## config.mk

```make
export PLATFORM = ihp-sg13g2
export DESIGN_NAME = hazard_track_pipe_flat
export DESIGN_NICKNAME = d
export VERILOG_FILES = /design/src/rtl/hazard_track_pipe_if.sv /design/src/rtl/hazard_track_pipe.sv /design/src/flat_wrapper.sv
export SDC_FILE = /design/constraint.sdc
export NUM_CORES = 1
export LEC_CHECK = 0
export ABC_AREA = 0
export CAP_MARGIN = 20
export CORE_MARGIN = 30
export CORE_UTILIZATION = 40
export DETAILED_ROUTE_END_ITERATION = 6
export DONT_BUFFER_PORTS = 1
export PLACE_DENSITY = 0.66
export SETUP_SLACK_MARGIN = 0.02
export SYNTH_ARGS = -nofsm -noshare
export SYNTH_HDL_FRONTEND = slang
export SYNTH_SLANG_ARGS = --single-unit
```

## constraint.sdc

```tcl
create_clock -name i_clk -period 0.8 [get_ports i_clk]
set_input_delay 0.04 -clock i_clk [delete_from_list [all_inputs] [get_ports i_clk]]
set_output_delay 0.04 -clock i_clk [all_outputs]
set_load 0.01 [all_outputs]
```

## src/rtl/hazard_track_pipe_if.sv

```systemverilog
// Hazard-unit facing bundle for hazard_track_pipe: fetch input,
// stall/flush commands, slot metadata outputs and perf counters.
interface hazard_track_pipe_if #(
    parameter int CNT_W = 32
);
    logic [31:0]      i_instr;
    logic             i_if_valid;
    logic             i_stallF;
    logic             i_stallD;
    logic             i_flushD;
    logic             i_flushE;
    logic             i_flushMEM;
    logic [6:0]       o_opcodeIF;
    logic [6:0]       o_opcodeEX;
    logic [4:0]       o_rs1D;
    logic [4:0]       o_rs2D;
    logic [4:0]       o_rs1E;
    logic [4:0]       o_rs2E;
    logic [4:0]       o_ex_rd;
    logic [4:0]       o_mem_rd;
    logic [4:0]       o_wb_rd;
    logic             o_ex_regwrite;
    logic             o_mem_regwrite;
    logic             o_wb_regwrite;
    logic [1:0]       o_wb_sel;
    logic [3:0]       o_valid_vec;
    logic             o_retire;
    logic [CNT_W-1:0] o_cnt_stall;
    logic [CNT_W-1:0] o_cnt_flush;
    logic [CNT_W-1:0] o_cnt_retire;

    modport master (
        output i_instr, i_if_valid, i_stallF, i_stallD,
        output i_flushD, i_flushE, i_flushMEM,
        input  o_opcodeIF, o_opcodeEX, o_rs1D, o_rs2D, o_rs1E, o_rs2E,
        input  o_ex_rd, o_mem_rd, o_wb_rd,
        input  o_ex_regwrite, o_mem_regwrite, o_wb_regwrite,
        input  o_wb_sel, o_valid_vec, o_retire,
        input  o_cnt_stall, o_cnt_flush, o_cnt_retire
    );

    modport slave (
        input  i_instr, i_if_valid, i_stallF, i_stallD,
        input  i_flushD, i_flushE, i_flushMEM,
        output o_opcodeIF, o_opcodeEX, o_rs1D, o_rs2D, o_rs1E, o_rs2E,
        output o_ex_rd, o_mem_rd, o_wb_rd,
        output o_ex_regwrite, o_mem_regwrite, o_wb_regwrite,
        output o_wb_sel, o_valid_vec, o_retire,
        output o_cnt_stall, o_cnt_flush, o_cnt_retire
    );
endinterface

```

## src/rtl/hazard_track_pipe.sv

```systemverilog
// D/E/M/W hazard metadata tracker with retire pulse.
// Define HAZARD_PERF_EN to build the stall/flush/retire counters.
module hazard_track_pipe #(
    parameter int CNT_W = 32
) (
    input logic          i_clk,
    input logic          i_reset,
    hazard_track_pipe_if.slave hz
);
    typedef struct packed {
        logic       valid;
        logic [6:0] opcode;
        logic [4:0] rs1;
        logic [4:0] rs2;
        logic [4:0] rd;
        logic       regwrite;
        logic [1:0] wb_sel;
    } slot_t;

    localparam logic [6:0] OP_R     = 7'b0110011;
    localparam logic [6:0] OP_IMM   = 7'b0010011;
    localparam logic [6:0] OP_LOAD  = 7'b0000011;
    localparam logic [6:0] OP_LUI   = 7'b0110111;
    localparam logic [6:0] OP_AUIPC = 7'b0010111;
    localparam logic [6:0] OP_JAL   = 7'b1101111;
    localparam logic [6:0] OP_JALR  = 7'b1100111;
    localparam logic [6:0] OP_STORE = 7'b0100011;
    localparam logic [6:0] OP_BR    = 7'b1100011;

    // wb_sel of 01 keeps a bubble from ever looking like a load
    localparam slot_t BUBBLE = '{
        valid: 1'b0, opcode: OP_IMM, rs1: 5'd0, rs2: 5'd0,
        rd: 5'd0, regwrite: 1'b0, wb_sel: 2'b01
    };

    slot_t      dec;
    slot_t      d_q;
    slot_t      e_q;
    slot_t      m_q;
    slot_t      w_q;
    logic [6:0] op;
    logic       rw;
    logic       use_rs1;
    logic       use_rs2;
    logic [1:0] wb;
    logic       unused_instr;

    assign op           = hz.i_instr[6:0];
    assign unused_instr = ^{hz.i_instr[31:25], hz.i_instr[14:12]};

    always_comb begin
        rw      = 1'b0;
        use_rs1 = 1'b1;
        use_rs2 = 1'b0;
        wb      = 2'b01;
        case (op)
            OP_R:     begin rw = 1'b1; use_rs2 = 1'b1; end
            OP_IMM:   rw = 1'b1;
            OP_LOAD:  begin rw = 1'b1; wb = 2'b00; end
            OP_LUI:   begin rw = 1'b1; use_rs1 = 1'b0; end
            OP_AUIPC: begin rw = 1'b1; use_rs1 = 1'b0; end
            OP_JAL:   begin rw = 1'b1; use_rs1 = 1'b0; wb = 2'b10; end
            OP_JALR:  begin rw = 1'b1; wb = 2'b10; end
            OP_STORE: use_rs2 = 1'b1;
            OP_BR:    use_rs2 = 1'b1;
            default:  ;
        endcase
        dec.valid    = 1'b1;
        dec.opcode   = op;
        dec.rd       = rw ? hz.i_instr[11:7] : 5'd0;
        dec.rs1      = use_rs1 ? hz.i_instr[19:15] : 5'd0;
        dec.rs2      = use_rs2 ? hz.i_instr[24:20] : 5'd0;
        dec.regwrite = rw;
        dec.wb_sel   = wb;
    end

    always_ff @(posedge i_clk) begin
        if (i_reset) begin
            d_q <= BUBBLE;
            e_q <= BUBBLE;
            m_q <= BUBBLE;
            w_q <= BUBBLE;
        end else begin
            if (hz.i_flushD)
                d_q <= BUBBLE;
            else if (!hz.i_stallD)
                d_q <= hz.i_if_valid ? dec : BUBBLE;
            e_q <= (hz.i_flushE || hz.i_stallD) ? BUBBLE : d_q;
            m_q <= hz.i_flushMEM ? BUBBLE : e_q;
            w_q <= m_q;
        end
    end

    assign hz.o_opcodeIF     = op;
    assign hz.o_opcodeEX     = e_q.opcode;
    assign hz.o_rs1D         = d_q.rs1;
    assign hz.o_rs2D         = d_q.rs2;
    assign hz.o_rs1E         = e_q.rs1;
    assign hz.o_rs2E         = e_q.rs2;
    assign hz.o_ex_rd        = e_q.rd;
    assign hz.o_mem_rd       = m_q.rd;
    assign hz.o_wb_rd        = w_q.rd;
    assign hz.o_ex_regwrite  = e_q.regwrite;
    assign hz.o_mem_regwrite = m_q.regwrite;
    assign hz.o_wb_regwrite  = w_q.regwrite;
    assign hz.o_wb_sel       = e_q.wb_sel;
    assign hz.o_valid_vec    = {w_q.valid, m_q.valid, e_q.valid, d_q.valid};
    assign hz.o_retire       = w_q.valid;

`ifdef HAZARD_PERF_EN
    localparam logic [CNT_W-1:0] CNT_ONE = {{(CNT_W-1){1'b0}}, 1'b1};

    logic [CNT_W-1:0] cnt_stall;
    logic [CNT_W-1:0] cnt_flush;
    logic [CNT_W-1:0] cnt_retire;

    always_ff @(posedge i_clk) begin
        if (i_reset) begin
            cnt_stall  <= '0;
            cnt_flush  <= '0;
            cnt_retire <= '0;
        end else begin
            if (hz.i_stallF)
                cnt_stall <= cnt_stall + CNT_ONE;
            // a flushE under stallD is a load-use bubble, not a redirect
            if (hz.i_flushE && !hz.i_stallD)
                cnt_flush <= cnt_flush + CNT_ONE;
            if (w_q.valid)
                cnt_retire <= cnt_retire + CNT_ONE;
        end
    end

    assign hz.o_cnt_stall  = cnt_stall;
    assign hz.o_cnt_flush  = cnt_flush;
    assign hz.o_cnt_retire = cnt_retire;
`else
    logic unused_perf;

    assign unused_perf     = hz.i_stallF;
    assign hz.o_cnt_stall  = '0;
    assign hz.o_cnt_flush  = '0;
    assign hz.o_cnt_retire = '0;
`endif
endmodule

```

## src/flat_wrapper.sv

```systemverilog
// flat-port wrapper written by rule: the top's interface ports become plain ports
module hazard_track_pipe_flat 
#(
    parameter int CNT_W = 32
)
  (i_clk, i_reset, hz_i_instr, hz_i_if_valid, hz_i_stallF, hz_i_stallD, hz_i_flushD, hz_i_flushE, hz_i_flushMEM, hz_o_opcodeIF, hz_o_opcodeEX, hz_o_rs1D, hz_o_rs2D, hz_o_rs1E, hz_o_rs2E, hz_o_ex_rd, hz_o_mem_rd, hz_o_wb_rd, hz_o_ex_regwrite, hz_o_mem_regwrite, hz_o_wb_regwrite, hz_o_wb_sel, hz_o_valid_vec, hz_o_retire, hz_o_cnt_stall, hz_o_cnt_flush, hz_o_cnt_retire);
  hazard_track_pipe_if #(.CNT_W(CNT_W)) hz_i ();
  input logic i_clk;
  input logic i_reset;
  input wire logic [$bits(hz_i.i_instr)-1:0] hz_i_instr;
  input wire logic [$bits(hz_i.i_if_valid)-1:0] hz_i_if_valid;
  input wire logic [$bits(hz_i.i_stallF)-1:0] hz_i_stallF;
  input wire logic [$bits(hz_i.i_stallD)-1:0] hz_i_stallD;
  input wire logic [$bits(hz_i.i_flushD)-1:0] hz_i_flushD;
  input wire logic [$bits(hz_i.i_flushE)-1:0] hz_i_flushE;
  input wire logic [$bits(hz_i.i_flushMEM)-1:0] hz_i_flushMEM;
  output wire logic [$bits(hz_i.o_opcodeIF)-1:0] hz_o_opcodeIF;
  output wire logic [$bits(hz_i.o_opcodeEX)-1:0] hz_o_opcodeEX;
  output wire logic [$bits(hz_i.o_rs1D)-1:0] hz_o_rs1D;
  output wire logic [$bits(hz_i.o_rs2D)-1:0] hz_o_rs2D;
  output wire logic [$bits(hz_i.o_rs1E)-1:0] hz_o_rs1E;
  output wire logic [$bits(hz_i.o_rs2E)-1:0] hz_o_rs2E;
  output wire logic [$bits(hz_i.o_ex_rd)-1:0] hz_o_ex_rd;
  output wire logic [$bits(hz_i.o_mem_rd)-1:0] hz_o_mem_rd;
  output wire logic [$bits(hz_i.o_wb_rd)-1:0] hz_o_wb_rd;
  output wire logic [$bits(hz_i.o_ex_regwrite)-1:0] hz_o_ex_regwrite;
  output wire logic [$bits(hz_i.o_mem_regwrite)-1:0] hz_o_mem_regwrite;
  output wire logic [$bits(hz_i.o_wb_regwrite)-1:0] hz_o_wb_regwrite;
  output wire logic [$bits(hz_i.o_wb_sel)-1:0] hz_o_wb_sel;
  output wire logic [$bits(hz_i.o_valid_vec)-1:0] hz_o_valid_vec;
  output wire logic [$bits(hz_i.o_retire)-1:0] hz_o_retire;
  output wire logic [$bits(hz_i.o_cnt_stall)-1:0] hz_o_cnt_stall;
  output wire logic [$bits(hz_i.o_cnt_flush)-1:0] hz_o_cnt_flush;
  output wire logic [$bits(hz_i.o_cnt_retire)-1:0] hz_o_cnt_retire;
  assign hz_i.i_instr = hz_i_instr;
  assign hz_i.i_if_valid = hz_i_if_valid;
  assign hz_i.i_stallF = hz_i_stallF;
  assign hz_i.i_stallD = hz_i_stallD;
  assign hz_i.i_flushD = hz_i_flushD;
  assign hz_i.i_flushE = hz_i_flushE;
  assign hz_i.i_flushMEM = hz_i_flushMEM;
  assign hz_o_opcodeIF = hz_i.o_opcodeIF;
  assign hz_o_opcodeEX = hz_i.o_opcodeEX;
  assign hz_o_rs1D = hz_i.o_rs1D;
  assign hz_o_rs2D = hz_i.o_rs2D;
  assign hz_o_rs1E = hz_i.o_rs1E;
  assign hz_o_rs2E = hz_i.o_rs2E;
  assign hz_o_ex_rd = hz_i.o_ex_rd;
  assign hz_o_mem_rd = hz_i.o_mem_rd;
  assign hz_o_wb_rd = hz_i.o_wb_rd;
  assign hz_o_ex_regwrite = hz_i.o_ex_regwrite;
  assign hz_o_mem_regwrite = hz_i.o_mem_regwrite;
  assign hz_o_wb_regwrite = hz_i.o_wb_regwrite;
  assign hz_o_wb_sel = hz_i.o_wb_sel;
  assign hz_o_valid_vec = hz_i.o_valid_vec;
  assign hz_o_retire = hz_i.o_retire;
  assign hz_o_cnt_stall = hz_i.o_cnt_stall;
  assign hz_o_cnt_flush = hz_i.o_cnt_flush;
  assign hz_o_cnt_retire = hz_i.o_cnt_retire;
  hazard_track_pipe #(.CNT_W(CNT_W)) u_core (.i_clk(i_clk), .i_reset(i_reset), .hz(hz_i));
endmodule
```

## ihp-sg13g2_excerpts/config.mk

```make
# Excerpt of ihp-sg13g2/config.mk
# A value set with ?= is a default, which the design's own settings replace.
export DONT_USE_CELLS += \
sg13g2_lgcp_1 \
sg13g2_sighold \
sg13g2_slgcp_1 \
sg13g2_dfrbp_2
export CORE_MARGIN ?= 17.5
export PLACE_DENSITY ?= 0.65
export MIN_ROUTING_LAYER    ?= Metal2
export MAX_ROUTING_LAYER    ?= Metal5
```

## ihp-sg13g2_excerpts/tech.lef

```lef
# Excerpt of ihp-sg13g2/lef/sg13g2_tech.lef
LAYER Metal1
  TYPE ROUTING ;
  DIRECTION HORIZONTAL ;
  PITCH 0.42 ;
  WIDTH 0.16 ;
END Metal1
LAYER Metal2
  TYPE ROUTING ;
  DIRECTION VERTICAL ;
  PITCH 0.48 ;
  WIDTH 0.20 ;
END Metal2
LAYER Metal3
  TYPE ROUTING ;
  DIRECTION HORIZONTAL ;
  PITCH 0.42 ;
  WIDTH 0.20 ;
END Metal3
LAYER Metal4
  TYPE ROUTING ;
  DIRECTION VERTICAL ;
  PITCH 0.48 ;
  WIDTH 0.20 ;
END Metal4
LAYER Metal5
  TYPE ROUTING ;
  DIRECTION HORIZONTAL ;
  PITCH 0.42 ;
  WIDTH 0.20 ;
END Metal5
# Excerpt of ihp-sg13g2/lef/sg13g2_stdcell.lef
SITE CoreSite
  CLASS CORE ;
  SIZE 0.48 BY 3.78 ;
END CoreSite
```

## ihp-sg13g2_excerpts/setRC.tcl

```tcl
# Excerpt of ihp-sg13g2/setRC.tcl
# kohm/um and pF/um, for estimates until the routed wires are extracted.
set_layer_rc -layer Metal2 -resistance 2.53519E-03 -capacitance 1.69121E-04
set_layer_rc -layer Metal3 -resistance 1.54329E-03 -capacitance 1.82832E-04
set_layer_rc -layer Metal4 -resistance 6.31424E-04 -capacitance 1.66454E-04
set_layer_rc -layer Metal5 -resistance 6.84051E-04 -capacitance 8.57431E-05
set_wire_rc -signal -resistance 2.07259E-03 -capacitance 1.73072E-04
set_wire_rc -clock -resistance 2.48603E-03 -capacitance 1.44812E-04
```

## ihp-sg13g2_excerpts/cells.lib

```liberty
/* Parts of the Liberty data used for synthesis and timing (excerpt, values as in the source). It
   holds, for a selection of cell families, the type with the most total area after synthesis of run
   1. It also covers part of the worst setup path after layout of run 1. Some of that path's arcs
   have their delay table, in full. Other cells, attributes and tables are omitted. */
/* ihp-sg13g2/lib/sg13g2_stdcell_typ_1p20V_25C.lib */
library (sg13g2_stdcell_typ_1p20V_25C) {
  delay_model : table_lookup;
  capacitive_load_unit (1,pf);
  leakage_power_unit : "1pW";
  time_unit : "1ns";
  voltage_unit : "1V";
  nom_temperature : 25;
  nom_voltage : 1.2;
  operating_conditions (sg13g2_stdcell_typ_1p20V_25C) {
    process : 1;
    temperature : 25;
    voltage : 1.2;
  }
  lu_table_template (TIMING_DELAY_7x7ds1) {
    variable_1 : input_net_transition;
    variable_2 : total_output_net_capacitance;
  }
  cell (sg13g2_and2_1) {
    area : 9.072;
    cell_leakage_power : 137.61;
    pin (X) {
      direction : "output";
      function : "(A*B)";
      max_capacitance : 0.3;
    }
    pin (A) {
      direction : "input";
      capacitance : 0.00254256;
    }
    pin (B) {
      direction : "input";
      capacitance : 0.00253612;
    }
  }
  cell (sg13g2_buf_1) {
    area : 7.2576;
    cell_leakage_power : 110.317;
    pin (X) {
      direction : "output";
      function : "A";
      max_capacitance : 0.3;
    }
    pin (A) {
      direction : "input";
      capacitance : 0.00226339;
    }
  }
  cell (sg13g2_dfrbpq_1) {
    area : 48.9888;
    cell_leakage_power : 510.516;
    pin (Q) {
      direction : "output";
      function : "IQ";
      max_capacitance : 0.3;
    }
    pin (CLK) {
      direction : "input";
      capacitance : 0.00276968;
    }
    pin (D) {
      direction : "input";
      capacitance : 0.00141962;
    }
    pin (RESET_B) {
      direction : "input";
      capacitance : 0.00508666;
    }
    ff (IQ,IQN) {
      clear : "RESET_B'";
      clocked_on : "CLK";
      next_state : "D";
    }
  }
  cell (sg13g2_dlygate4sd3_1) {
    area : 16.3296;
    pin (X) {
      direction : "output";
      function : "A";
      max_capacitance : 0.3;
      timing () {
        related_pin : "A";
        timing_sense : positive_unate;
        timing_type : combinational;
        cell_fall (TIMING_DELAY_7x7ds1) {
          index_1 ("0.0186, 0.0966, 0.174, 0.3294, 0.6408, 1.263, 2.5074");
          index_2 ("0.001, 0.0234, 0.039, 0.0648, 0.108, 0.18, 0.3");
          values ( \
            "0.35893, 0.437052, 0.476526, 0.536837, 0.634141, 0.794506, 1.061", \
            "0.402075, 0.480173, 0.51913, 0.579847, 0.677245, 0.837373, 1.10383", \
            "0.438218, 0.516379, 0.555918, 0.616099, 0.71346, 0.873871, 1.14025", \
            "0.499116, 0.577275, 0.61644, 0.677031, 0.774362, 0.93469, 1.20117", \
            "0.593103, 0.671387, 0.710501, 0.770994, 0.868489, 1.02876, 1.29527", \
            "0.727564, 0.805561, 0.84478, 0.905353, 1.00285, 1.16316, 1.42966", \
            "0.90967, 0.988401, 1.02775, 1.08858, 1.18601, 1.34632, 1.61288" \
          );
        }
      }
    }
    pin (A) {
      direction : "input";
      capacitance : 0.00150175;
    }
  }
  cell (sg13g2_nand2_1) {
    area : 7.2576;
    cell_leakage_power : 81.2456;
    pin (Y) {
      direction : "output";
      function : "!(A*B)";
      max_capacitance : 0.3;
    }
    pin (A) {
      direction : "input";
      capacitance : 0.00288593;
    }
    pin (B) {
      direction : "input";
      capacitance : 0.00297812;
    }
  }
  cell (sg13g2_o21ai_1) {
    area : 9.072;
    cell_leakage_power : 126.64;
    pin (Y) {
      direction : "output";
      function : "!((A1+A2)*B1)";
      max_capacitance : 0.3;
      timing () {
        related_pin : "A2";
        timing_sense : negative_unate;
        timing_type : combinational;
        cell_rise (TIMING_DELAY_7x7ds1) {
          index_1 ("0.0186, 0.0966, 0.174, 0.3294, 0.6408, 1.263, 2.5074");
          index_2 ("0.001, 0.0234, 0.039, 0.0648, 0.108, 0.18, 0.3");
          values ( \
            "0.0584838, 0.216364, 0.323736, 0.501108, 0.797254, 1.29094, 2.11355", \
            "0.0878974, 0.251992, 0.359716, 0.537206, 0.834034, 1.32767, 2.1505", \
            "0.108542, 0.286795, 0.394957, 0.572486, 0.869307, 1.3633, 2.186", \
            "0.138326, 0.351492, 0.466028, 0.646014, 0.942668, 1.43697, 2.25916", \
            "0.182284, 0.454787, 0.590403, 0.787454, 1.09313, 1.58775, 2.4096", \
            "0.246029, 0.602823, 0.773941, 1.01491, 1.36082, 1.8818, 2.7062", \
            "0.341258, 0.812032, 1.03885, 1.34698, 1.78162, 2.39048, 3.28783" \
          );
        }
      }
    }
    pin (A1) {
      direction : "input";
      capacitance : 0.00337155;
    }
    pin (A2) {
      direction : "input";
      capacitance : 0.0033406;
    }
    pin (B1) {
      direction : "input";
      capacitance : 0.00320963;
    }
  }
}
```

Word-level counts from Yosys, hierarchy flattened --
Index checks and enable logic that the tools add are counted.
Operators by class: add/sub/neg operators 0, multipliers 0, div/mod/pow operators 0, magnitude comparators 0, equal/unequal tests 9, shift-type cells 0, mux-type cells 7, bitwise operators 0, reductions and logical operators 8
Operators with widths (number):
- $mux 26 | 1
- $eq 7x6->1 const B | 3
- $eq 7x7->1 const B | 3
- $mux 5 | 3
- $eq 7x5->1 const B | 2
- $reduce_or 2->1 | 4
- $eq 7x2->1 const B | 1
- $reduce_or 7->1 | 1
- $reduce_or 3->1 | 2
- $pmux 2 s2 | 1
- $mux 1 | 2
- $logic_or 1x1->1 | 1
Storage, ports and cells: flip-flop bits (word level) 66, latch bits 0, RAM bits 0, bits in read-only memories 0, bits of input ports 40, output and inout port bits 155, word-level logic and storage cells 44, memories 0

Logic depth before layout (Yosys ltp) --
Gate-level depths: netlist of run 1.
depth in word-level cells 5, mapped depth 6, gate-level depth less buffers 4

Least setup slack after synthesis of run 1 --
No wires, ideal clock.
path kind input-to-reg, start point in hz_i_instr[2], end point reg u_core.d_q[2] (netlist bit), library setup time 0.135 ns, arrival time 0.566 ns, required time 0.665 ns, path slack 0.099 ns, stages 4, buffers on the path 0, cell sequence nand2b_2 > nor4_2 > a221oi_1 > a21oi_1
On the way: word-level cells in the longest chain between the ends 4, elaborated cells on any way between the ends 10
Ends and longest elaborated chain:
- start: declaration | RTL line flat_wrapper.sv:10 | input wire logic [$bits(hz_i.i_instr)-1:0] hz_i_instr;
- $eq 7x5->1 (tied with other cells) | RTL line hazard_track_pipe.sv:56 | case (op)
- $reduce_or 7->1 (no source line) (*)
- $mux 1 (*) | RTL line hazard_track_pipe.sv:56
- $mux 26 (*) | RTL line hazard_track_pipe.sv:87 | d_q <= hz.i_if_valid ? dec : BUBBLE;
- end signal: assignment | RTL line hazard_track_pipe.sv:87
- end: declaration | RTL line hazard_track_pipe.sv:37 | slot_t d_q;
Mark *: on every way between the ends. The rest lies on a longest branch, timed or not. A chain may end at the register's enable or synchronous reset.

Final worst setup path of run 1 --
start point in hz_i_instr[7], end point reg u_core.d_q[3] (netlist bit)
On the way: word-level cells in the longest chain between the ends 2
Ends and longest elaborated chain:
- $mux 5 | RTL line hazard_track_pipe.sv:70 | dec.rd = rw ? hz.i_instr[11:7] : 5'd0;
- $mux 26 | RTL line hazard_track_pipe.sv:87
Every way passes these cells.

Cells and area after synthesis of run 1, for the excerpt's cell types --
Cells by type:
- dfrbpq_1 | number 66, area of all instances 3233.3 um2
- buf_1 | number 116, area of all instances 841.9 um2
- and2_1 | number 31, area of all instances 281.2 um2
- o21ai_1 | number 21, area of all instances 190.5 um2
- nand2_1 | number 26, area of all instances 188.7 um2
- other types (22) | number 74, area of all instances 660.3 um2
- all cells | number 334, area of all instances 5395.8 um2

Slew, load and delay along the final worst setup path of run 1 --
With extracted wires. A load is pins plus wire; the timer also models wire resistance, so a delay can differ from the table's value at that load.
Start of the path: path kind input-to-reg, input arrival 0.0400 ns
Arc by arc:
- dlygate4sd3_1 | arc A->X, edge in and out rise->rise, wire delay to the input 0.0000 ns, slew at the input 0.0001 ns, fanout 1, load capacitance 0.0100 pF, cell delay 0.3668 ns
- nand2_1 | arc A->Y, edge in and out rise->fall, wire delay to the input 0.0002 ns, slew at the input 0.0599 ns, fanout 1, load capacitance 0.0042 pF, cell delay 0.0570 ns
- dlygate4sd3_1 | arc A->X, edge in and out fall->fall, wire delay to the input 0.0000 ns, slew at the input 0.0434 ns, fanout 1, load capacitance 0.0065 pF, cell delay 0.3917 ns
- o21ai_1 | arc A2->Y, edge in and out fall->rise, wire delay to the input 0.0001 ns, slew at the input 0.0464 ns, fanout 1, load capacitance 0.0016 pF, cell delay 0.0732 ns
End of the path: arrival time 0.9290 ns, required time 1.0014 ns, path slack 0.0724 ns

==> results of run 1 <==
[repair_timing]
item                       CTS  global route
hold buffers                26             3
hold endpoints to repair    48            34
resized for setup            0             2
setup buffers                0             1
setup endpoints to repair    0            11
[placed cells by master, fill, tap and decap left out]
cell type      instances
a221oi_1               1
or2_1                  1
nor2_1                13
nor3_1                 1
o21ai_1               21
buf_1                  7
dfrbpq_1              66
tielo                 96
tiehi                 66
nor4_2                 1
a21o_1                 1
buf_2                  4
nand4_1                1
nand2_2                1
or2_2                  1
nand2b_2               1
dlygate4sd3_1         28
and2_1                31
dlygate4sd2_1          1
a21oi_1                4
nor3_2                 2
buf_8                 17
nor2_2                 1
buf_4                  1
nand2b_1               9
a22oi_1                5
nor2b_1                8
nand3_1                3
inv_1                 27
nand2_1               26
[flip-flops by register name (all words and copies together), names as in the netlist]
register / flops
u_core.d_q: 15
u_core.hz.o_ex_rd: 5
u_core.hz.o_ex_regwrite: 1
u_core.hz.o_mem_rd: 5
u_core.hz.o_mem_regwrite: 1
u_core.hz.o_opcodeEX: 7
u_core.hz.o_retire: 1
u_core.hz.o_rs1D: 5
u_core.hz.o_rs1E: 5
u_core.hz.o_rs2D: 5
u_core.hz.o_rs2E: 5
u_core.hz.o_valid_vec: 3
u_core.hz.o_wb_rd: 5
u_core.hz.o_wb_regwrite: 1
u_core.hz.o_wb_sel: 2
[critical path, delay by kind of cell]
| family | cells | cell delay (ns) |
|---|---|---|
| AOI/OAI and AO/OA | 1 | 0.07 |
| buffers and inverters | 2 | 0.76 |
| and+or+nand+nor | 1 | 0.06 |
[stage by stage]
step | power [uW] | instances | setup WS (ns) | hold WS, ns
after global placement | 4690 | 384 | 0.0559 | 0.0801
after CTS | 7310 | 441 | 0.0215 | -0.240
after floorplan | 4780 | 494 | 0.0994 | 0.145
final | 7290 | 445 | 0.0724 | -0.234
after global routing | 7550 | 445 | 0.0284 | -0.257
after detailed placement | 4690 | 384 | 0.00101 | 0.0801
[cell type report]
cell class / count / area, um^2
flip-flops and latches: 66 / 3230
repair buffers: 41 / 582
multi-input cells: 132 / 1180
tie cells: 162 / 1180
fillers: 728 / 6400
clock inverters: 14 / 76.2
clock buffers: 17 / 392
inverters: 13 / 70.8
[cell families after synthesis]
group | share of synthesized area, %
AO/OA/AOI/OAI | 5.71
AND/OR/NAND/NOR | 16.2
buffers and inverters | 17.9
other | 0.269
flip-flops | 59.9
[how the worst max path moves through the flow]
stage / from / endpoint / slack (ns)
finish: hz_i_instr[7] / u_core.d_q[3] / 0.07
global route: hz_i_if_valid / u_core.d_q[6] / 0.03
CTS: hz_i_instr[6] / u_core.d_q[4] / 0.02
detailed placement: hz_i_instr[2] / u_core.d_q[4] / 0.001
global placement: hz_i_instr[3] / u_core.d_q[4] / 0.06
floorplan: hz_i_instr[2] / u_core.d_q[2] / 0.1
[layer usage]
metal	global-route usage, %	routed length (um)
Metal5	0	0
Metal4	0	148
Metal3	7.87	5130
Metal2	14.9	7540
[power breakdown]
group / switching (uW) / internal, uW
logic: 235 / 105
clock network: 950 / 1560
registers: 10.0 / 4430
total: 1200 / 6090
==> summary.txt, run 1 <==
Worst hold path
  – Endpoint, Worst Hold: u_core.hz.o_wb_rd[4]
  – Path category of the worst min-delay check: in2reg
  – Critical hold path startpoint: i_reset
  – Hold depth: 1

Placement
  – IO buf count: 0
  – Placed cell area: 5770 um^2
  – HPWL Detailed: 10.7 mm
  – GPL Wtd Cong: 0.587

GRT
  – Initial antenna violation count: 0
  – Vias in the first global route: 1,949
  – Largest net degree at the start of global routing: 17
  – First-pass GRT wire length: 17.2 mm
  – Global route total overflow: 0
  – GRT Resource Usage Total: 5.49%

Worst setup path
  – CP Launch Type: primary input
  – Crit-path slowest cell: dlygate4sd3_1
  – Critical path arrival: 0.93 ns
  – Crit end category: register
  – R2r setup slk: 0.30 ns
  – Reg2Reg Launch Point: u_core.d_q[18]
  – Critical path type: in2reg
  – CP peak stage delay: 0.39 ns
  – Register-to-Register Path Depth: 3
  – Crit-path cells: dlygate4sd3_1, nand2_1, dlygate4sd3_1, o21ai_1
  – Crit path top cell by count: dlygate4sd3_1
  – Highest fanout seen on the critical path: 1
  – Required @ worst endpoint: 1.00 ns
  – Reg-to-reg endpoint: u_core.d_q[18]

Cells and area
  – Area Overhead vs Synth: 24.4%
  – Core Util, Final: 51.2%
  – # diodes: 0
  – Layout Nets: 473
  – Final Cell Area: 6720 um^2
  – Share of cells above drive strength 1: 6.52%

Yosys
  – Post-synthesis sequential area ratio: 59.9%
  – Synth cell count leaders: buf_1 (116), dfrbpq_1 (66), and2_1 (31)
  – Warnings, synthesis: 1
  – Synth cell types: 27
  – Count leader, synth: buf_1
  – Register bit total from synthesis: 66
  – Syn Inst Count: 334
  – Ys flop type: dfrbpq_1
  – Mapped Area: 5400 um^2
  – Synth top area cells: dfrbpq_1 (60%), buf_1 (16%), and2_1 (5.2%), o21ai_1 (3.5%), nand2_1 (3.5%)
  – Share of the synthesized area in the top cell type: 59.9%
  – Post-synthesis area per instance: 16.2 um^2
  – Largest area contributor in the netlist: dfrbpq_1

Floorplan
  – Die height: 176 um
  – Tapcell Cnt: 0
  – Initial Util: 41.1%
  – Die Footprint: 31,000 um^2
  – Top Ports: 195
  – Core Area: 13,100 um^2
  – Rows: 30
  – Width of the die: 176 um

Clocking
  – Clk Latency, worst-skew pair: 0.33 ns
  – Clock slew at reported path FFs: 0.03 ns
  – CTS tree: built
  – Clock Sinks: 66
  – Root Buffer: buf_4
  – CTS Buf Count: 17
  – Clock Tree Buf Depth: 2
  – H-tree depth: 4

Pwr
  – Power Dens Cells: 1090 nW/um^2
  – VDD IR max: 17.5 mV
  – Static Leakage: 0.434 uW

Timing
  – Max-fanout violation count: 1
  – Unrepaired setup endpoints after global routing: false
  – Crit share post-route: 90.9%
  – Final clock skew: 0.00316 ns
  – Final hold violation count: 34
  – WHS: -0.234 ns
  – Final TNS setup: 0 ns
  – Worst Tran Pin Value: 0.232 ns
  – Min Clock Period, post-route: 0.728 ns
  – Final setup fails: 0
  – Max_slew headroom: 90.8%
  – Fin. max-slew vios: 0
  – FMAX: 1370 MHz

Route
  – First DRT Iteration DRCs: 90
  – WL per Instance: 28.8 um
  – Final WL: 12.8 mm
  – DR pass1 iterations: 4
  – # DRC: 0
  – Routed Antenna Nets: 0
  – Vias: 1,849
  – Post-DR vias/cell: 4.16

Run
  – Max Cap Violations: 0

Run status
  – Run status: complete, but fails checks
  – Violations in the final reports: negative hold slack, max-fanout violations
Power figures use the tool's default switching activity.
==> run 2, diff against run 1 <==
--- a/config.mk
+++ b/config.mk
@@ -9,6 +9,7 @@
 export CAP_MARGIN = 20
 export CORE_MARGIN = 30
 export CORE_UTILIZATION = 40
+export CTS_BUF_LIST = sg13g2_buf_16
 export DETAILED_ROUTE_END_ITERATION = 6
 export DONT_BUFFER_PORTS = 1
 export PLACE_DENSITY = 0.66
==> summary.txt, run 2 (synthesized netlist as in run 1, its figures left out) <==
Cells and area
  – Area Overhead vs Synth: 31.1% (was 24.4%)
  – Layout Nets: 471 (was 473)
  – Reg with most FFs: u_core.d_q (unchanged)
  – # diodes: 0 (unchanged)
  – Max FFs per register: 15 (unchanged)
  – Share of cells above drive strength 1: 7.00% (was 6.52%)
  – Commonest non-fill, non-tap cells in the layout: tielo (96), dfrbpq_1 (66), tiehi (66) (unchanged)
  – Commonest non-fill, non-tap cell in the layout: tielo (unchanged)

Timing
  – Final clock skew: 0.00838 ns (was 0.00316 ns)
  – Final hold violation count: 0 (was 34)
  – Max-fanout violation count: 1 (unchanged)
  – FMAX: 1380 MHz (was 1370 MHz)
  – Crit share post-route: 90.4% (was 90.9%)
  – Final TNS setup: 0 ns (unchanged)
  – Min Clock Period, post-route: 0.723 ns (was 0.728 ns)
  – Fin. max-slew vios: 0 (unchanged)
  – Final setup fails: 0 (unchanged)
  – Unrepaired setup endpoints after global routing: false (unchanged)
  – Worst Tran Pin Value: 0.244 ns (was 0.232 ns)
  – Max_slew headroom: 90.3% (was 90.8%)

Pwr
  – Clock network power share: 47.2% (was 34.4%)
  – Power Dens Cells: 1290 nW/um^2 (was 1090 nW/um^2)
  – Combinational group share of total power: 3.9% (was 4.7%)
  – Design Power: 9100 uW (was 7290 uW)
  – Internal power: 7660 uW (was 6090 uW)
  – Sw Share: 15.8% (was 16.4%)
  – Sequential share of power: 48.9% (was 60.9%)
  – Static Leakage: 0.424 uW (was 0.434 uW)
  – Net Sw Power: 1440 uW (was 1200 uW)
  – VDD IR max: 16.7 mV (was 17.5 mV)

Floorplan
  – Width of the die: 176 um (unchanged)
  – Tapcell Cnt: 0 (unchanged)
  – Core Area: 13,100 um^2 (unchanged)
  – Top Ports: 195 (unchanged)
  – Initial Util: 41.1% (unchanged)
  – Rows: 30 (unchanged)
  – Die height: 176 um (unchanged)
  – Die Footprint: 31,000 um^2 (unchanged)

GRT
  – Largest net degree at the start of global routing: 17 (unchanged)
  – First-pass GRT wire length: 17.4 mm (was 17.2 mm)
  – GRT Resource Usage Total: 5.54% (was 5.49%)
  – Vias in the first global route: 1,950 (was 1,949)
  – Initial antenna violation count: 0 (unchanged)
  – Global route total overflow: 0 (unchanged)

Worst setup path
  – CP peak stage delay: 0.40 ns (was 0.39 ns)
  – R2r setup slk: 0.30 ns (about the same)
  – Register-to-Register Path Depth: 3 (unchanged)
  – Delay-heaviest family, CP: buffers and inverters (unchanged)
  – Highest fanout seen on the critical path: 8 (was 1)
  – Reg2Reg Launch Point: u_core.d_q[19] (was u_core.d_q[18])
  – Required @ worst endpoint: 0.89 ns (was 1.00 ns)
  – Crit end category: register (unchanged)
  – Critical path arrival: 0.81 ns (was 0.93 ns)
  – Critical path buffers and inverters: 2 (unchanged)
  – Crit-path cells: dlygate4sd3_1, buf_4, nor2_2, o21ai_1, a21o_1 (was dlygate4sd3_1, nand2_1, dlygate4sd3_1, o21ai_1)
  – Reg-to-reg endpoint: u_core.d_q[19] (was u_core.d_q[18])
  – CP Launch Type: primary input (unchanged)
  – Crit-path slowest cell: dlygate4sd3_1 (unchanged)
  – Critical path type: in2reg (unchanged)

Run status
  – Violations in the final reports: max-fanout violations (was negative hold slack, max-fanout violations)
  – Run status: complete, but fails checks (unchanged)

Route
  – WL per Instance: 29.3 um (was 28.8 um)
  – WL Metal2: 7.60 mm (was 7.54 mm)
  – Post-DR vias/cell: 4.25 (was 4.16)
  – DR WL Metal4: 170 um (was 148 um)
  – DR pass1 iterations: 4 (unchanged)
  – Final WL: 13.0 mm (was 12.8 mm)
  – Routed Antenna Nets: 0 (unchanged)
  – WL Metal3: 5.22 mm (was 5.13 mm)
  – Vias: 1,884 (was 1,849)
  – First DRT Iteration DRCs: 91 (was 90)
  – # DRC: 0 (unchanged)

Clocking
  – Root Buffer: buf_16 (was buf_4)
  – H-tree depth: 4 (unchanged)
  – Post-CTS setup repair buffer count: 0 (unchanged)
  – CTS tree: built (unchanged)
  – Clock slew at reported path FFs: 0.02 ns (was 0.03 ns)
  – CTS Buf Count: 17 (unchanged)
  – Clock Tree Buf Depth: 2 (unchanged)
  – Clock Sinks: 66 (unchanged)
  – Clk Latency, worst-skew pair: 0.21 ns (was 0.33 ns)

Worst hold path
  – Hold depth: 3 (was 1)
  – Critical hold path startpoint: hz_i_stallD (was i_reset)
  – Endpoint, Worst Hold: u_core.d_q[23] (was u_core.hz.o_wb_rd[4])
  – Path category of the worst min-delay check: in2reg (unchanged)

Placement
  – GPL Wtd Cong: 0.587 (unchanged)
  – HPWL Detailed: 10.7 mm (unchanged)
  – IO buf count: 0 (unchanged)

Run
  – Max Cap Violations: 0 (unchanged)
run 2: changes by cell type in the layout (fill, tap and decap cells not counted), sizes merged:
cell	before	now
dlygate4sd3	28	27
dlygate4sd2	1	0
run 2: stage by stage:
step | std cells | util (%) | hold WS, ns | instance area, um^2 | setup WS [ns]
floorplan | 494 | - | 0.145 | 6560 | 0.0994
global placement | 384 | 44.0 | 0.0801 | 5770 | 0.0559
detailed placement | 384 | 44.0 | 0.0801 | 5770 | 0.00101
CTS | 442 | 53.8 | 0.00122 | 7050 | 0.0357
global route | 443 | 53.9 | 0.0142 | 7080 | 0.0221
finish | 443 | 53.9 | 0.00972 | 7080 | 0.0772
run 2: metal layers:
metal   part of all wire, %  global-route usage (%)  up-vias
Metal5                    0                       0        -
Metal4                  1.3                       0        0
Metal3                   40                    8.11       24
Metal2                   59                    14.8      823
Metal1                    -                       -     1037
run 2: layout make-up:
class                      count  area (um^2)
fill                         697         6040
sequential                    66         3230
multi-input combinational    132         1190
tie                          162         1180
clock buffer                  17          771
timing repair buffer          39          557
clock inverter                14         76.2
inverter                      13         70.8
run 2: tightest hold or removal path: cells and delay by family:
kind,cells,cell delay (ns)
simple gates,2,0.08
compound gates,1,0.06
run 2: how the worst max path moves through the flow:
stage | from | slack [ns] | cells past startpoint | endpoint
final | hz_i_stallD | 0.08 | 5 | u_core.d_q[0]
after global routing | hz_i_stallD | 0.02 | 5 | u_core.d_q[0]
after CTS | i_reset | 0.04 | 4 | u_core.d_q[2]
after detailed placement | hz_i_instr[2] | 0.001 | 5 | u_core.d_q[4]
after global placement | hz_i_instr[3] | 0.06 | 5 | u_core.d_q[4]
after floorplan | hz_i_instr[2] | 0.1 | 4 | u_core.d_q[2]
run 2: repair_timing:
item | CTS | global route
endpoints found under the hold margin | 34 | 0
resized for setup | 0 | 4
hold buffers | 27 | 0
endpoints found under the setup margin | 0 | 3
run 2: power groups by stage:
stage                     Sequential (uW)  Clock [uW]  Combinational [uW]
after global placement               4480           0                 205
after detailed placement             4480           0                 208
final                                4450        4290                 354
after global routing                 4450        4500                 402
after floorplan                      4480           0                 298
after CTS                            4450        4380                 304
==> run 3, diff against run 2 <==
==> constraint.sdc (replaced) <==
create_clock -name i_clk -period 0.83 [get_ports i_clk]
set_input_delay 0.0415 -clock i_clk [delete_from_list [all_inputs] [get_ports i_clk]]
set_output_delay 0.0415 -clock i_clk [all_outputs]
set_load 0.01 [all_outputs]
==> summary.txt, run 3 (synthesized netlist as in run 1, its figures left out) <==
GRT
  – GRT Resource Usage Total: 5.57% (was 5.54%)
  – Largest net degree at the start of global routing: 17 (unchanged)
  – First-pass GRT wire length: 17.5 mm (was 17.4 mm)
  – Global route total overflow: 0 (unchanged)
  – Vias in the first global route: 1,931 (was 1,950)
  – Initial antenna violation count: 0 (unchanged)

Placement
  – IO buf count: 0 (unchanged)
  – GPL Wtd Cong: 0.587 (about the same)
  – Pre-CTS WS: 0.0405 ns (was 0.00101 ns)
  – HPWL Detailed: 10.7 mm (about the same)
  – Placed cell area: 5760 um^2 (was 5770 um^2)

Run status
  – Run status: complete, but fails checks (unchanged)
  – Violations in the final reports: max-fanout violations (unchanged)

Worst setup path
  – Crit-path slowest cell: dlygate4sd3_1 (unchanged)
  – CP peak stage delay: 0.48 ns (was 0.40 ns)
  – Delay-heaviest family, CP: buffers and inverters (unchanged)
  – CP Launch Type: primary input (unchanged)
  – Critical path buffers and inverters: 1 (was 2)
  – Critical path arrival: 0.80 ns (was 0.81 ns)
  – Required @ worst endpoint: 0.91 ns (was 0.89 ns)
  – Crit end category: register (unchanged)
  – Critical path type: in2reg (unchanged)
  – Crit-path cells: dlygate4sd3_1, nor2_2, o21ai_1, a21oi_1 (was dlygate4sd3_1, buf_4, nor2_2, o21ai_1, a21o_1)
  – Highest fanout seen on the critical path: 8 (unchanged)

Cells and area
  – Area Overhead vs Synth: 30.5% (was 31.1%)
  – Reg with most FFs: u_core.d_q (unchanged)
  – Commonest non-fill, non-tap cell in the layout: tielo (unchanged)
  – # diodes: 0 (unchanged)
  – Commonest non-fill, non-tap cells in the layout: tielo (96), dfrbpq_1 (66), tiehi (66) (unchanged)
  – Core Util, Final: 53.7% (was 53.9%)
  – Share of cells above drive strength 1: 6.55% (was 7.00%)
  – Layout Nets: 471 (unchanged)
  – Final Cell Area: 7040 um^2 (was 7080 um^2)
  – Max FFs per register: 15 (unchanged)

Route
  – WL Metal2: 7.57 mm (was 7.60 mm)
  – Final WL: 13.0 mm (about the same)
  – WL per Instance: 29.2 um (was 29.3 um)
  – Top Layer Used: Metal4 (unchanged)
  – DR pass1 iterations: 4 (unchanged)
  – WL Metal3: 5.13 mm (was 5.22 mm)
  – Routed Antenna Nets: 0 (unchanged)
  – Vias: 1,853 (was 1,884)
  – First DRT Iteration DRCs: 141 (was 91)
  – # DRC: 0 (unchanged)
  – DR WL Metal4: 255 um (was 170 um)
  – Post-DR vias/cell: 4.18 (was 4.25)

Floorplan
  – Rows: 30 (unchanged)
  – Initial Util: 41.1% (unchanged)
  – Die height: 176 um (unchanged)
  – Tapcell Cnt: 0 (unchanged)
  – Die Footprint: 31,000 um^2 (unchanged)
  – Width of the die: 176 um (unchanged)
  – Top Ports: 195 (unchanged)
  – Core Area: 13,100 um^2 (unchanged)

Timing
  – Min Clock Period, post-route: 0.716 ns
  – Worst setup margin: 0.114 ns (was 0.0772 ns)
  – Final setup fails: 0 (unchanged)
  – Worst Tran Pin Value: 0.217 ns (was 0.244 ns)
  – Fin. max-slew vios: 0 (unchanged)
  – Final clock skew: 0.00589 ns (was 0.00838 ns)
  – Final hold violation count: 0 (unchanged)
  – Max-fanout violation count: 1 (unchanged)
  – FMAX: 1400 MHz
  – Final TNS setup: 0 ns (unchanged)
  – Max_slew headroom: 91.3% (was 90.3%)
  – Crit share post-route: 86.3%
  – Unrepaired setup endpoints after global routing: false (unchanged)
  – WHS: 0.0129 ns (was 0.00972 ns)

Clocking
  – Clk Latency, worst-skew pair: 0.21 ns (about the same)
  – H-tree depth: 4 (unchanged)
  – Post-CTS setup repair buffer count: 0 (unchanged)
  – Root Buffer: buf_16 (unchanged)
  – CTS Buf Count: 17 (unchanged)
  – CTS tree: built (unchanged)
  – Clock Sinks: 66 (unchanged)
  – Clock Tree Buf Depth: 2 (unchanged)
  – Clock slew at reported path FFs: 0.02 ns (about the same)

Worst hold path
  – Path category of the worst min-delay check: in2reg (unchanged)

Pwr
  – Static Leakage: 0.426 uW (was 0.424 uW)
  – Power Dens Cells: 1250 nW/um^2 (was 1290 nW/um^2)
  – VDD IR max: 22.7 mV (was 16.7 mV)

Run
  – Max Cap Violations: 0 (unchanged)
run 3: cell types whose count changed in the layout (fill, tap and decap cells not counted):
| cell | previous run | this run |
|---|---|---|
| buf_1 | 7 | 9 |
| buf_2 | 3 | 4 |
| buf_4 | 1 | 0 |
| buf_8 | 1 | 0 |
| dlygate4sd3_1 | 27 | 26 |
| nor2_1 | 11 | 12 |
| nor2_2 | 3 | 2 |
run 3: timing repair:
| item | 4_1_cts | 5_1_grt |
|---|---|---|
| endpoints found under the setup margin | 0 | 1 |
| resized for setup | 0 | 1 |
| hold endpoints to repair | 32 | 0 |
| hold buffers | 26 | 0 |
run 3: worst paths after layout:
check                            from                        to  slack (ns)  cells after the start
max                           i_reset             u_core.d_q[2]        0.11                      4
max reg2reg  u_core.hz.o_valid_vec[0]  u_core.hz.o_valid_vec[0]        0.31                      2
min                       hz_i_stallD            u_core.d_q[23]        0.01                      3
min reg2reg             u_core.d_q[5]      u_core.hz.o_ex_rd[2]        0.27                      1
run 3: worst reg2reg max path, stage by stage (launching register included):
cell	delay, ns
dfrbpq_1	0.23
nand2_1	0.08
a21oi_1	0.09
run 3: per-layer routing:
| layer | up-vias | global-route usage, % |
|---|---|---|
| Metal3 | 41 | 7.81 |
| Metal1 | 1033 | - |
| Metal5 | - | 0 |
| Metal2 | 779 | 15.3 |
| Metal4 | 0 | 0 |
run 3: per-stage QoR:
| stage | instances | total power, uW |
|---|---|---|
| 6_report | 443 | 8780 |
| 3_5_place_dp | 385 | 4520 |
| 4_1_cts | 442 | 8810 |
| 3_3_place_gp | 385 | 4520 |
| 5_1_grt | 443 | 9010 |
| 2_1_floorplan | 494 | 4600 |
run 3: power breakdown:
part,internal [uW],switching (uW),total [uW]
registers,4280,9.98,4290
clock network,3000,1160,4160
logic,99.2,233,332
total,7380,1400,8780
run 3: final cells by class:
class | count | area (um^2)
clock buffers | 17 | 771
clock inverters | 14 | 76.2
fillers | 704 | 6080
inverters | 13 | 70.8
multi-input cells | 132 | 1190
flip-flops and latches | 66 | 3230
tie cells | 162 | 1180
repair buffers | 39 | 526
